<file path="config.mk">
export PLATFORM = asap7
export DESIGN_NAME = multibit_mcp_tx_fifo
export DESIGN_NICKNAME = d
export VERILOG_FILES = /design/src/rtl/multibit_mcp_pkg.sv /design/src/rtl/multibit_mcp_fifo_ram.sv /design/src/rtl/multibit_mcp_tx_fifo.sv
export SDC_FILE = /design/constraint.sdc
export NUM_CORES = 1
export LEC_CHECK = 0
export BUFFER_PORTS_ARGS = -buffer_cell BUFx3_ASAP7_75t_R
export CAP_MARGIN = 20
export CORE_ASPECT_RATIO = 0.8
export CORE_UTILIZATION = 40
export CORNER = TC
export DETAILED_ROUTE_END_ITERATION = 12
export PLACE_DENSITY = 0.57
export SLEW_MARGIN = 40
export SYNTH_ARGS = -nofsm -noshare
export SYNTH_HDL_FRONTEND = slang
export SYNTH_SLANG_ARGS = --single-unit
</file>
<file path="constraint.sdc">
# times in ps, capacitances in fF
create_clock -name clk -period 245 [get_ports clk]
set_input_delay 0 -clock clk [delete_from_list [all_inputs] [get_ports clk]]
set_output_delay 0 -clock clk [all_outputs]
set_load 5 [all_outputs]
</file>
<file path="src/rtl/multibit_mcp_pkg.sv">
// Shared sizing helpers and default types for the MCP transmit-side FIFO.
package multibit_mcp_pkg;

  localparam int unsigned DEFAULT_DEPTH = 8;

  // Address width never drops below one bit, so a 2-entry FIFO still has a real address.
  function automatic int unsigned addr_width(input int unsigned depth);
    return (depth <= 2) ? 1 : $clog2(depth);
  endfunction

  typedef logic [addr_width(DEFAULT_DEPTH):0]   ptr_t;
  typedef logic [$clog2(DEFAULT_DEPTH+1)-1:0]   level_t;

endpackage

</file>
<file path="src/rtl/multibit_mcp_fifo_ram.sv">
// Storage for the MCP transmit FIFO: synchronous write, asynchronous read, no reset.
module multibit_mcp_fifo_ram
  import multibit_mcp_pkg::*;
#(
  parameter int unsigned DATA_WIDTH = 32,
  parameter int unsigned DEPTH      = DEFAULT_DEPTH,
  parameter int unsigned AW         = addr_width(DEPTH)
) (
  input  logic                  clk,
  input  logic                  we,
  input  logic [AW-1:0]         waddr,
  input  logic [DATA_WIDTH-1:0] wdata,
  input  logic [AW-1:0]         raddr,
  output logic [DATA_WIDTH-1:0] rdata
);

  logic [DATA_WIDTH-1:0] mem [DEPTH];

  always_ff @(posedge clk) begin
    if (we) begin
      mem[waddr] <= wdata;
    end
  end

  assign rdata = mem[raddr];

endmodule

</file>
<file path="src/rtl/multibit_mcp_tx_fifo.sv">
// First-word-fall-through FIFO feeding the multi-bit MCP synchronizer (a-domain side).
// Define MCP_TX_FIFO_LEVEL_EN to expose the level and almost_full ports.
module multibit_mcp_tx_fifo
  import multibit_mcp_pkg::*;
#(
  parameter int unsigned DATA_WIDTH   = 32,
  parameter int unsigned DEPTH        = DEFAULT_DEPTH,
  parameter int unsigned AFULL_THRESH = DEPTH - 2
) (
  input  logic                         clk,
  input  logic                         reset_n,
  input  logic                         s_valid,
  input  logic [DATA_WIDTH-1:0]        s_data,
  output logic                         s_ready,
  output logic                         m_valid,
  output logic [DATA_WIDTH-1:0]        m_data,
  input  logic                         m_ready
`ifdef MCP_TX_FIFO_LEVEL_EN
  ,
  output logic [$clog2(DEPTH+1)-1:0]   level,
  output logic                         almost_full
`endif
);

  localparam int unsigned AW = addr_width(DEPTH);
  localparam int unsigned PW = AW + 1;

  logic [PW-1:0] wr_ptr, rd_ptr;
  logic [PW-1:0] wr_ptr_nxt, rd_ptr_nxt;
  logic          s_ready_q, m_valid_q;
  logic          push, pop;
  logic          empty_nxt, full_nxt;

  assign push = s_valid & s_ready_q;
  assign pop  = m_valid_q & m_ready;

  always_comb begin
    wr_ptr_nxt = wr_ptr + {{AW{1'b0}}, push};
    rd_ptr_nxt = rd_ptr + {{AW{1'b0}}, pop};
    empty_nxt  = (wr_ptr_nxt == rd_ptr_nxt);
    full_nxt   = (wr_ptr_nxt[AW-1:0] == rd_ptr_nxt[AW-1:0]) &&
                 (wr_ptr_nxt[AW] != rd_ptr_nxt[AW]);
  end

  // Flags are registered from next-state pointers, so neither path bypasses storage.
  always_ff @(posedge clk) begin
    if (!reset_n) begin
      wr_ptr    <= '0;
      rd_ptr    <= '0;
      s_ready_q <= 1'b0;
      m_valid_q <= 1'b0;
    end else begin
      wr_ptr    <= wr_ptr_nxt;
      rd_ptr    <= rd_ptr_nxt;
      s_ready_q <= !full_nxt;
      m_valid_q <= !empty_nxt;
    end
  end

  assign s_ready = s_ready_q;
  assign m_valid = m_valid_q;

  multibit_mcp_fifo_ram #(
    .DATA_WIDTH (DATA_WIDTH),
    .DEPTH      (DEPTH),
    .AW         (AW)
  ) u_ram (
    .clk   (clk),
    .we    (push),
    .waddr (wr_ptr[AW-1:0]),
    .wdata (s_data),
    .raddr (rd_ptr[AW-1:0]),
    .rdata (m_data)
  );

`ifdef MCP_TX_FIFO_LEVEL_EN
  localparam int unsigned LW = $clog2(DEPTH + 1);
  localparam logic [LW-1:0] AFULL_L = LW'(AFULL_THRESH);

  logic [LW-1:0] level_q, level_nxt;
  logic          almost_full_q;

  always_comb begin
    level_nxt = level_q;
    case ({push, pop})
      2'b10:   level_nxt = level_q + 1'b1;
      2'b01:   level_nxt = level_q - 1'b1;
      default: level_nxt = level_q;
    endcase
  end

  always_ff @(posedge clk) begin
    if (!reset_n) begin
      level_q       <= '0;
      almost_full_q <= 1'b0;
    end else begin
      level_q       <= level_nxt;
      almost_full_q <= (level_nxt >= AFULL_L);
    end
  end

  assign level       = level_q;
  assign almost_full = almost_full_q;
`endif

endmodule

</file>
### After elaboration in Yosys (flattened, before gate mapping)

Memory sizes are Yosys's and may differ from the RTL's. A register that Yosys moved wholly into a read port is not among the register bits.
Cells that the tools add are included.

| operators by class | value |
|---|---|
| add/subtract/negate cells | 2 |
| equal/unequal tests | 3 |
| muxes and demuxes | 3 |
| bitwise gates (word level) | 2 |
| reductions and logical operators | 3 |

Operator list:

| operator | number |
|---|---|
| $add 4x1->4 | 2 |
| $eq 4x4->1 | 1 |
| $eq 3x3->1 | 1 |
| $mux 3 | 1 |
| $and 1x1->1 | 2 |
| $logic_not 1->1 | 2 |
| $mux 1 | 2 |
| $logic_and 1x1->1 | 1 |
| $ne 1x1->1 | 1 |

| word-level totals | value |
|---|---|
| register bits | 10 |
| bits in writable memories | 256 |
| input port bits | 36 |
| logic and storage cells | 18 |
| memories kept | 1 |

Memory list:

| memory | depth | width | read ports | clocked after Yosys merged registers in | write ports | line | text |
|---|---|---|---|---|---|---|---|
| u_ram.mem | 8 | 32 | 1 | 1 | 1 | multibit_mcp_fifo_ram.sv:17 | `logic [DATA_WIDTH-1:0] mem [DEPTH];` |

### Depth between registers and ports, before layout

Gate-level depths: netlist (run 1).

| depth | value |
|---|---|
| word-level depth | 5 |
| depth in mapped cells | 7 |
| mapped depth without buffers | 6 |

### Hierarchy

A second synthesis (run 1) with hierarchy kept.

| unflattened totals | value |
|---|---|
| cell total of the unflattened synthesis | 1354 |
| area total of the unflattened synthesis | 173.939 um^2 |

Modules (own cells, without submodules):

| module | instances | cells each | area each (um^2) |
|---|---|---|---|
| multibit_mcp_fifo_ram | 1 | 1298 | 165.818 |
| multibit_mcp_tx_fifo | 1 | 56 | 8.121 |

### Worst setup path before layout (run 1)

OpenSTA, ideal clock, no wires.

| timing | value |
|---|---|
| kind | register to register |
| start point | register wr_ptr[2] |
| end point | register m_valid_q (netlist: m_valid) |
| arrival time | 236.5 ps |
| data required time | 227.1 ps |
| slack | -9.4 ps |
| stages on the path, launching flop included | 7 |
| buffers on the path | 0 |
| clock period less this slack | 254.4 ps |
| path through | DFFHQNx1 INVx1 AND5x2 XNOR2x2 XNOR2x2 NAND2x1 OA21x2 |

| on the way | value |
|---|---|
| cells in the longest elaborated chain, start to end | 3 |

Ends and longest elaborated chain:

| item | line | text |
|---|---|---|
| start: declaration | multibit_mcp_tx_fifo.sv:28 | `logic [PW-1:0] wr_ptr, rd_ptr;` |
| start signal: assignment | multibit_mcp_tx_fifo.sv:53 | `wr_ptr <= wr_ptr_nxt;` |
| $add 4x1->4 | multibit_mcp_tx_fifo.sv:38 | `wr_ptr_nxt = wr_ptr + {{AW{1'b0}}, push};` |
| $eq 4x4->1 | multibit_mcp_tx_fifo.sv:40 | `empty_nxt = (wr_ptr_nxt == rd_ptr_nxt);` |
| $logic_not 1->1 | multibit_mcp_tx_fifo.sv:56 | `m_valid_q <= !empty_nxt;` |
| end signal: assignment | multibit_mcp_tx_fifo.sv:56 |  |
| end: declaration | multibit_mcp_tx_fifo.sv:30 | `logic s_ready_q, m_valid_q;` |

No other way between the ends.
A chain may end at the register's enable or synchronous reset.

==> flow_summary.toml, run 1 <==
[synthesis]
synth.distinct_cells = 28
ys_ff_latch = 266
synthCells = 1391
synth_nets = 1427
yosys_warnings = 1
syn_avg_cell_area_um2 = 0.127
ys_seq_area_share_pct = 43.8
synth_area_um2 = 177

[worst_setup_path]
crit_buf_inv = 4
path_cells = "INVx3 > BUFx16f > BUFx3 > OAI21x1 > AO21x1 > OA21x2 > BUFx6f"
path_class = "reg -> out"
crit_slowest_cell = "DFFHQNx3"
crit_path_end_kind = "primary output"
critPathLaunchType = "flip-flop"
cp_slowest_stage_delay_ps = 83
critPathTopFamily = "buffers and inverters"
required_ps = 245
cp.arrival_ps = 342
critPathMaxFanout = 42

[cells_and_area]
fin_nets = 1644
areaGrowthSynthToFinish_pct = 20.9
antenna_cells = 0
layout-drive-gt1-share_pct = 33.8
fillCellCount = 2173
fin_cells = 1752

[drt]
dr_total_vias = 12300
drt_iter0_drc = 267
postRouteAntennaNets = 0
firstDrtPassIters = 3
dr_wl_m3_um = 1730
drc = 0
drt-vias-per-instance = 6.99
wl_per_cell_um = 2.20
postRouteWirelength_um = 3850
wl_m4_um = 264
wl_m2_um = 1780

[timing]
setup_ws_ps = -97.4
fin_worst_skew_ps = 8.06
slew_headroom_pct = 64.9
tightest_slew_ps = 112
fin_crit_sh_pct = 140
finalCriticalPeriod_ps = 342
hold_viol = 0
tns_ps = -3152
setup_viol = 34
fmax_mhz = 2920
rsz0062_at_grt = "yes"
drv_slew = 0

[global_routing]
grt_pass1_vias = 11100
grt_pass1_wl_um = 5850
grt_max_degree = 43
grt_overflow_total = 0
grt_use_total_pct = 8.53

[placed_design]
io_buffers = 69
dpl.cell_count = 1559
gp_congestion = 0.542
hpwlAfterDp_um = 2150

[floorplanning]
die-height_um = 20.8
start_util_pct = 40.5
die_width_um = 25.5
die-area_um2 = 532
core-area_um2 = 438
core.rowCount = 69
io_pins = 70

[outcome]
status = "complete, but fails checks"
violations = "setup timing"

[clocking]
htree_levels = 1
clk_latency_ps = 85
clk_pin_slew_ps = 17
clockRootBuffer = "BUFx8"
cts_buffer_depth = 3
cts.sinks = 266
cts_tree = "done"
cts_buffers = 16

[hold_path]
holdCritPathClass = "in -> reg"

[flow_run]
drv_cap = 0

[pwr]
finalPower_mw = 3.63
p_leak_nw = 224
pwr_density_cell_nw_per_um2 = 17000
ir_drop_v = 0.00673
[per-layer routing]
metal,global-route usage (%),vias to the layer above,part of all wire (%)
M7,0,-,0
M3,16.3,486,45
M6,0,0,0
M1,-,5008,-
M5,1.20,0,2.1
M4,1.62,64,6.9
M2,22.4,6697,46
[metrics by stage]
step	area (um2)	hold WS [ps]	setup WS, ps	utilization (%)
floorplan	177	8.20	-1.50	-
global placement	187	31.0	-11.7	42.6
detailed placement	187	31.2	-13.4	42.6
CTS	211	1.66	-98.4	48.2
global route	214	7.55	-107	49.0
finish	214	7.62	-97.4	49.0
[worst reg2reg max path, delay by kind of cell, from the launching register on]
kind,cells,stage delay [ps]
AO/OA/AOI/OAI,4,99
flip-flops,1,77
buffers and inverters,4,87
AND/OR/NAND/NOR,1,44
[timing repair]
item	4_1_cts	5_1_grt
hold buffers	139	0
pin swaps	10	13
endpoints found under the setup margin	181	196
cloned	13	2
endpoints found under the hold margin	266	0
setup buffers	10	6
gates resized for setup	136	43
[power breakdown]
| group | switching (mW) | internal, mW |
|---|---|---|
| clock | 0.440 | 0.518 |
| sequential | 0.133 | 1.56 |
| combinational | 0.395 | 0.581 |
| total | 0.968 | 2.66 |
[area by class of cell]
class                   count  area (um2)  area share (%)
clock buffers              24        6.11            2.85
repair buffers            306        34.5            16.1
flip-flops and latches    266        77.6            36.2
well taps                 138        4.02            1.88
multi-input cells         912        87.1            40.7
inverters                 106        4.84            2.26
[sequential cells by signal, indices dropped and copies added, names as in the netlist]
signal	flops
u_ram.mem	256
s_ready	1
rd_ptr	4
wr_ptr	4
m_valid	1
[cell families (layout without fill, tap and decap cells)]
kind of cell           count (synthesis)  in the layout  synth area share [%]
flip-flops                           266            266                  43.8
AO/OA/AOI/OAI                        456            456                  25.1
buffers and inverters                213            436                  8.05
XOR/XNOR                               9              9                 0.823
AND/OR/NAND/NOR                      447            447                  22.3
[cell usage after synthesis]
cell type / instances / area [um2]
OA211x2: 96 / 11.2
BUFx2: 71 / 5.18
INVx2: 1 / 0.0583
AND2x2: 7 / 0.612
OA21x2: 36 / 3.67
AO21x1: 290 / 25.4
AND5x2: 1 / 0.292
INVx3: 3 / 0.219
BUFx6f: 12 / 1.75
NOR2x1: 257 / 22.5
AND4x2: 1 / 0.117
AND3x1: 11 / 0.962
OA31x2: 2 / 0.437
XOR2x2: 2 / 0.321
OR2x2: 32 / 2.80
DFFHQNx1: 266 / 77.6
INVx1: 101 / 4.42
OR5x1: 1 / 0.117
XNOR2x1: 1 / 0.175
XNOR2x2: 6 / 0.962
BUFx3: 8 / 0.700
OAI21x1: 32 / 3.73
OR3x1: 34 / 2.97
AND5x1: 1 / 0.117
NAND2x1: 101 / 8.84
AND3x4: 1 / 0.204
INVx4: 1 / 0.0875
BUFx4f: 16 / 1.87
[layout by cell type, fill, tap and decap left out, types with 2 or more instances in the layout]
cell and count:
DFFHQNx1 264, NOR2x2 9, AND3x4 9, OR2x2 32, BUFx12f 31, OA21x2 36
BUFx3 70, BUFx6f 49, OA211x2 96, AND3x1 3, OA31x2 2, OAI21x1 32
BUFx16f 16, AO21x1 290, BUFx4f 12, NOR2x1 248, BUFx8 3, BUFx2 142
NAND2x2 5, BUFx10 4, INVx2 3, XOR2x2 2, OR3x1 34, BUFx24 2
INVx3 4, INVx1 98, AND2x2 7, NAND2x1 96, DFFHQNx3 2, XNOR2x2 6
[worst paths after layout]
| check | depth (start not counted) | slack, ps | start | endpoint |
|---|---|---|---|---|
| max | 7 | -97 | rd_ptr[1]$_SDFF_PN0_ | m_data[27] |
| min | 7 | 8 | s_valid | wr_ptr[1]$_SDFF_PN0_ |
| max reg2reg | 9 | -67 | rd_ptr[0]$_SDFF_PN0_ | s_ready$_SDFF_PN0_ |
| min reg2reg | 2 | 70 | u_ram.mem[6][12]$_DFFE_PP_ | u_ram.mem[6][12]$_DFFE_PP_ |
No activity file was read; power rests on OpenSTA's default activity.
==> inputs of run 2 (changes only) <==
--- a/config.mk
+++ b/config.mk
@@ -7,11 +7,13 @@
 export LEC_CHECK = 0
 export BUFFER_PORTS_ARGS = -buffer_cell BUFx3_ASAP7_75t_R
 export CAP_MARGIN = 20
+export CELL_PAD_IN_SITES_DETAIL_PLACEMENT = 0
+export CELL_PAD_IN_SITES_GLOBAL_PLACEMENT = 1
 export CORE_ASPECT_RATIO = 0.8
 export CORE_UTILIZATION = 40
 export CORNER = TC
 export DETAILED_ROUTE_END_ITERATION = 12
-export PLACE_DENSITY = 0.57
+export PLACE_DENSITY = 0.69
 export SLEW_MARGIN = 40
 export SYNTH_ARGS = -nofsm -noshare
 export SYNTH_HDL_FRONTEND = slang
==> constraint.sdc (replaced) <==
# times in ps, capacitances in fF
create_clock -name clk -period 310 [get_ports clk]
set_input_delay 0 -clock clk [delete_from_list [all_inputs] [get_ports clk]]
set_output_delay 0 -clock clk [all_outputs]
set_load 5 [all_outputs]
==> flow_summary.toml, run 2 (synthesized netlist as in run 1, its figures left out) <==
[drt]
dr_wl_m3_um = 1680
postRouteAntennaNets = 0
drc = 0
wl_m4_um = 211
postRouteWirelength_um = 3730
firstDrtPassIters = 4
dr_total_vias = 12100
drt-vias-per-instance = 7.00
drt_iter0_drc = 271
wl_m2_um = 1760
wl_per_cell_um = 2.15

[worst_setup_path]
cp.arrival_ps = 353
critPathMaxFanout = 40
rrSetupSlack_ps = 0.8
path_class = "reg -> out"
required_ps = 310
critPathLaunchType = "flip-flop"
r2r_cells = 6
path_cells = "BUFx10 > OA211x2 > OR3x1 > OA21x2 > BUFx3"
r2r-end = "u_ram.mem[7][11]$_DFFE_PP_"
cp_slowest_stage_delay_ps = 87
r2r-start = "wr_ptr[2]$_SDFF_PN0_"
crit_slowest_cell = "DFFHQNx3"
crit_path_end_kind = "primary output"

[pwr]
p_leak_nw = 204
combPwrFrac_pct = 25.7
pwr_density_cell_nw_per_um2 = 13800
p_clk_share_pct = 27.5
ir_drop_v = 0.00414
swShare_pct = 27.1
p_int_mw = 2.09
seqPwrFrac_pct = 46.8
switching_power_mw = 0.774

[outcome]
violations = "setup timing"
status = "complete, but fails checks"

[clocking]
clk_latency_ps = 85
clockRootBuffer = "BUFx8"
cts_buffer_depth = 3
htree_levels = 1
cts_tree = "done"
cts.sinks = 266
clk_pin_slew_ps = 17
cts_buffers = 16

[floorplanning]
io_pins = 70
die_width_um = 25.5
core.rowCount = 69
start_util_pct = 40.5
die-height_um = 20.8
die-area_um2 = 532
core-area_um2 = 438

[timing]
tightest_slew_ps = 150
hold_viol = 0
setup_ws_ps = -42.9
slew_headroom_pct = 53.1
drv_slew = 0
fmax_mhz = 2830
setup_viol = 32
finalCriticalPeriod_ps = 353
rsz0062_at_grt = "yes"
fin_worst_skew_ps = 7.70
fin_crit_sh_pct = 114

[cells_and_area]
layout-drive-gt1-share_pct = 31.7
fin_cells = 1735
fin_nets = 1623
finalInstanceArea_um2 = 207
regMostFlops = "u_ram.mem"
areaGrowthSynthToFinish_pct = 16.6
top_regs = "u_ram.mem (256), rd_ptr (4), wr_ptr (4)"
largest_reg_flops = 256
antenna_cells = 0
layout_commonest_cell = "AO21x1"
mostFrequentLayoutCells = "290 x AO21x1, 264 x DFFHQNx1, 257 x NOR2x1, 175 x BUFx2"

[placed_design]
hpwlAfterDp_um = 1950
io_buffers = 69
dpl.cell_count = 1520
dpl_cell_area_um2 = 183
gp_congestion = 0.532

[hold_path]
whs_endpoint = "wr_ptr[0]$_SDFF_PN0_"
hold_path_depth = 6
holdCritPathClass = "in -> reg"
hold_path.startpoint = "s_valid"

[global_routing]
grt_use_total_pct = 8.16
grt_overflow_total = 0
grt_max_degree = 65
grt_pass1_vias = 10900
grt_pass1_wl_um = 5630

[flow_run]
drv_cap = 0
run 2: cell types whose count changed in the layout (fill, tap and decap cells not counted), moves of 5 or more:
cell	before	now
BUFx2	142	175
BUFx12f	31	5
BUFx6f	49	30
BUFx3	70	58
NOR2x1	248	257
NOR2x2	9	0
AND3x1	3	11
AND3x4	9	1
BUFx4f	12	7
run 2: layout make-up:
cell class,count,area (um2)
sequential,266,77.6
fill,2213,231
clock inverter,4,0.598
tap,138,4.02
clock buffer,24,6.15
multi-input combinational,912,85.4
timing repair buffer,285,28.0
inverter,106,4.81
run 2: repair_timing:
| item | 4_1_cts | 5_1_grt |
|---|---|---|
| gates resized for setup | 56 | 16 |
| setup buffers | 2 | 0 |
| hold endpoints to repair | 266 | 0 |
| cloned | 7 | 5 |
| pin swaps | 9 | 8 |
| endpoints found under the setup margin | 32 | 33 |
| hold buffers | 173 | 0 |
run 2: per-layer routing:
layer	share of wire (%)	up-vias	global-route usage [%]
M7	0	-	0
M6	0	0	0
M5	2.2	0	1.26
M4	5.7	72	1.48
M3	45	439	15.7
M2	47	6664	21.3
M1	-	4969	-
run 2: critical path, delay by kind of cell (launching register included):
kind	cells	cell delay [ps]
flops	1	87
compound gates	2	71
buf+inv	2	66
simple gates	1	29
run 2: stage by stage:
step	utilization [%]	hold slack (ps)	TNS, ps	worst slack (ps)	power (mW)
finish	47.2	10.3	-1103	-42.9	2.86
global route	47.2	7.33	-1394	-47.8	2.94
CTS	46.9	5.96	-984	-33.7	2.87
detailed placement	41.7	30.8	0	39.4	2.00
global placement	41.7	30.5	0	41.1	2.00
floorplan	-	8.20	0	55.6	1.89
run 2: power by group through the flow:
stage          registers (mW)  clock network (mW)  logic [mW]
3_5_place_dp             1.37                   0       0.633
6_report                 1.34               0.786       0.737
5_1_grt                  1.34               0.828       0.772
4_1_cts                  1.34               0.801       0.726
2_1_floorplan            1.36                   0       0.525
3_3_place_gp             1.37                   0       0.632
run 2: how the worst max path moves through the flow:
stage	from	to	slack (ps)	depth (start not counted)
2_1_floorplan	wr_ptr[2]$_SDFF_PN0_	m_valid$_SDFF_PN0_	56	6
5_1_grt	rd_ptr[0]$_SDFF_PN0_	m_data[20]	-48	7
3_5_place_dp	rd_ptr[0]$_SDFF_PN0_	m_data[12]	39	7
3_3_place_gp	rd_ptr[0]$_SDFF_PN0_	m_data[13]	41	7
4_1_cts	rd_ptr[1]$_SDFF_PN0_	m_data[4]	-34	6
6_report	rd_ptr[1]$_SDFF_PN0_	m_data[0]	-43	5
==> inputs of run 3 (changes only) <==
--- a/config.mk
+++ b/config.mk
@@ -9,11 +9,11 @@
 export CAP_MARGIN = 20
 export CELL_PAD_IN_SITES_DETAIL_PLACEMENT = 0
 export CELL_PAD_IN_SITES_GLOBAL_PLACEMENT = 1
-export CORE_ASPECT_RATIO = 0.8
+export CORE_MARGIN = 0.5
 export CORE_UTILIZATION = 40
 export CORNER = TC
 export DETAILED_ROUTE_END_ITERATION = 12
-export PLACE_DENSITY = 0.69
+export PLACE_DENSITY = 0.66
 export SLEW_MARGIN = 40
 export SYNTH_ARGS = -nofsm -noshare
 export SYNTH_HDL_FRONTEND = slang
==> constraint.sdc (replaced) <==
# times in ps, capacitances in fF
create_clock -name clk -period 350 [get_ports clk]
set_input_delay 0 -clock clk [delete_from_list [all_inputs] [get_ports clk]]
set_output_delay 0 -clock clk [all_outputs]
set_load 5 [all_outputs]
==> flow_summary.toml, run 3 (synthesized netlist as in run 1, its figures left out) <==
[cells_and_area]
final_core_util_pct = 48.7
areaGrowthSynthToFinish_pct = 19.9
top_regs = "u_ram.mem (256), rd_ptr (4), wr_ptr (4)"
layout-drive-gt1-share_pct = 34.3
fillCellCount = 2290
antenna_cells = 0
regMostFlops = "u_ram.mem"
largest_reg_flops = 256
fin_nets = 1664
fin_cells = 1808
layout_commonest_cell = "AO21x1"
mostFrequentLayoutCells = "290 x AO21x1, 264 x DFFHQNx1, 257 x NOR2x1, 198 x BUFx2, 100 x INVx1"
finalInstanceArea_um2 = 212

[floorplanning]
die-height_um = 22.0
die-area_um2 = 486
core.rowCount = 77
core-area_um2 = 437
die_width_um = 22.0
io_pins = 70
start_util_pct = 40.6

[outcome]
status = "complete, but fails checks"
violations = "setup timing"

[timing]
fin_worst_skew_ps = 5.83
fmax_mhz = 2780
fin_crit_sh_pct = 103
hold_viol = 0
drv_slew = 0
slew_headroom_pct = 47.2
setup_viol = 32
setup_ws_ps = -9.76
tns_ps = -105
tightest_slew_ps = 169
finalCriticalPeriod_ps = 360
whs_ps = 4.26
rsz0062_at_grt = "yes"

[placed_design]
dpl_cell_area_um2 = 182
gp_congestion = 0.516
dpl_worst_slack_ps = 63.1
io_buffers = 69
dpl.cell_count = 1531
hpwlAfterDp_um = 1930

[hold_path]
hold_path.startpoint = "s_data[7]"
holdCritPathClass = "in -> reg"
hold_path_depth = 6
whs_endpoint = "u_ram.mem[6][7]$_DFFE_PP_"

[clocking]
cts_tree = "done"
clockRootBuffer = "BUFx4"
clk_pin_slew_ps = 15
htree_levels = 2
clk_latency_ps = 94
cts_buffer_depth = 3
cts_buffers = 36
cts.sinks = 266

[worst_setup_path]
r2r_cells = 7
critPathMaxFanout = 25
required_ps = 350
crit_path_end_kind = "primary output"
path_class = "reg -> out"
critPathLaunchType = "flip-flop"
rrSetupSlack_ps = 52
r2r-start = "wr_ptr[0]$_SDFF_PN0_"
cp.arrival_ps = 360
r2r-end = "u_ram.mem[5][12]$_DFFE_PP_"

[pwr]
pwr_density_cell_nw_per_um2 = 12400
finalPower_mw = 2.63
ir_drop_v = 0.00414
p_leak_nw = 212

[global_routing]
grt_use_total_pct = 9.39
grt_pass1_wl_um = 5840
grt_overflow_total = 0
grt_max_degree = 65
grt_pass1_vias = 11400

[drt]
drt_iter0_drc = 210
postRouteAntennaNets = 0
postRouteWirelength_um = 3940
firstDrtPassIters = 3
drt-vias-per-instance = 6.91
dr_total_vias = 12500
drc = 0
wl_per_cell_um = 2.18

[flow_run]
drv_cap = 0
## run 3: final cells by class
| type | instances | area (um2) | area share, % |
|---|---|---|---|
| multi-input combinational | 912 | 85.7 | 40.3 |
| sequential | 266 | 77.6 | 36.5 |
| inverter | 106 | 4.84 | 2.28 |
| timing repair buffer | 306 | 31.3 | 14.7 |
| clock buffer | 61 | 8.38 | 3.95 |
| tap | 154 | 4.49 | 2.11 |
| clock inverter | 3 | 0.219 | 0.103 |
## run 3: critical path: stages (launching register included)
cell and delay, ps:
DFFHQNx3 86, BUFx4f 41, OA211x2 53, OR3x1 29, OA21x2 20, BUFx3 24
## run 3: worst max path at each step
stage	startpoint	endpoint	slack [ps]	cells past startpoint
2_1_floorplan	wr_ptr[2]$_SDFF_PN0_	m_valid$_SDFF_PN0_	96	6
5_1_grt	rd_ptr[1]$_SDFF_PN0_	m_data[7]	-22	5
3_5_place_dp	rd_ptr[1]$_SDFF_PN0_	m_data[17]	63	5
3_3_place_gp	rd_ptr[1]$_SDFF_PN0_	m_data[17]	65	5
6_report	rd_ptr[1]$_SDFF_PN0_	m_data[7]	-10	5
4_1_cts	rd_ptr[1]$_SDFF_PN0_	m_data[4]	-6	6
## run 3: per-layer routing
metal / global-route usage [%] / wire length [um]
M2: 23.2 / 1760
M3: 19.2 / 1890
M4: 1.73 / 216
M5: 1.63 / 71
M6: 0 / 0
M7: 0 / 0
## run 3: what timing repair did
item	in CTS	in global routing
pin swaps	21	8
endpoints found under the hold margin	266	23
hold buffers	177	7
gates resized for setup	58	54
cloned	10	12
setup buffers	6	2
setup endpoints to repair	32	32
## run 3: where the power goes
part | leakage (nW) | switching, mW | internal [mW]
clock network | 11.0 | 0.331 | 0.434
registers | 58.5 | 0.0909 | 1.10
logic | 143 | 0.279 | 0.401
total | 212 | 0.701 | 1.93
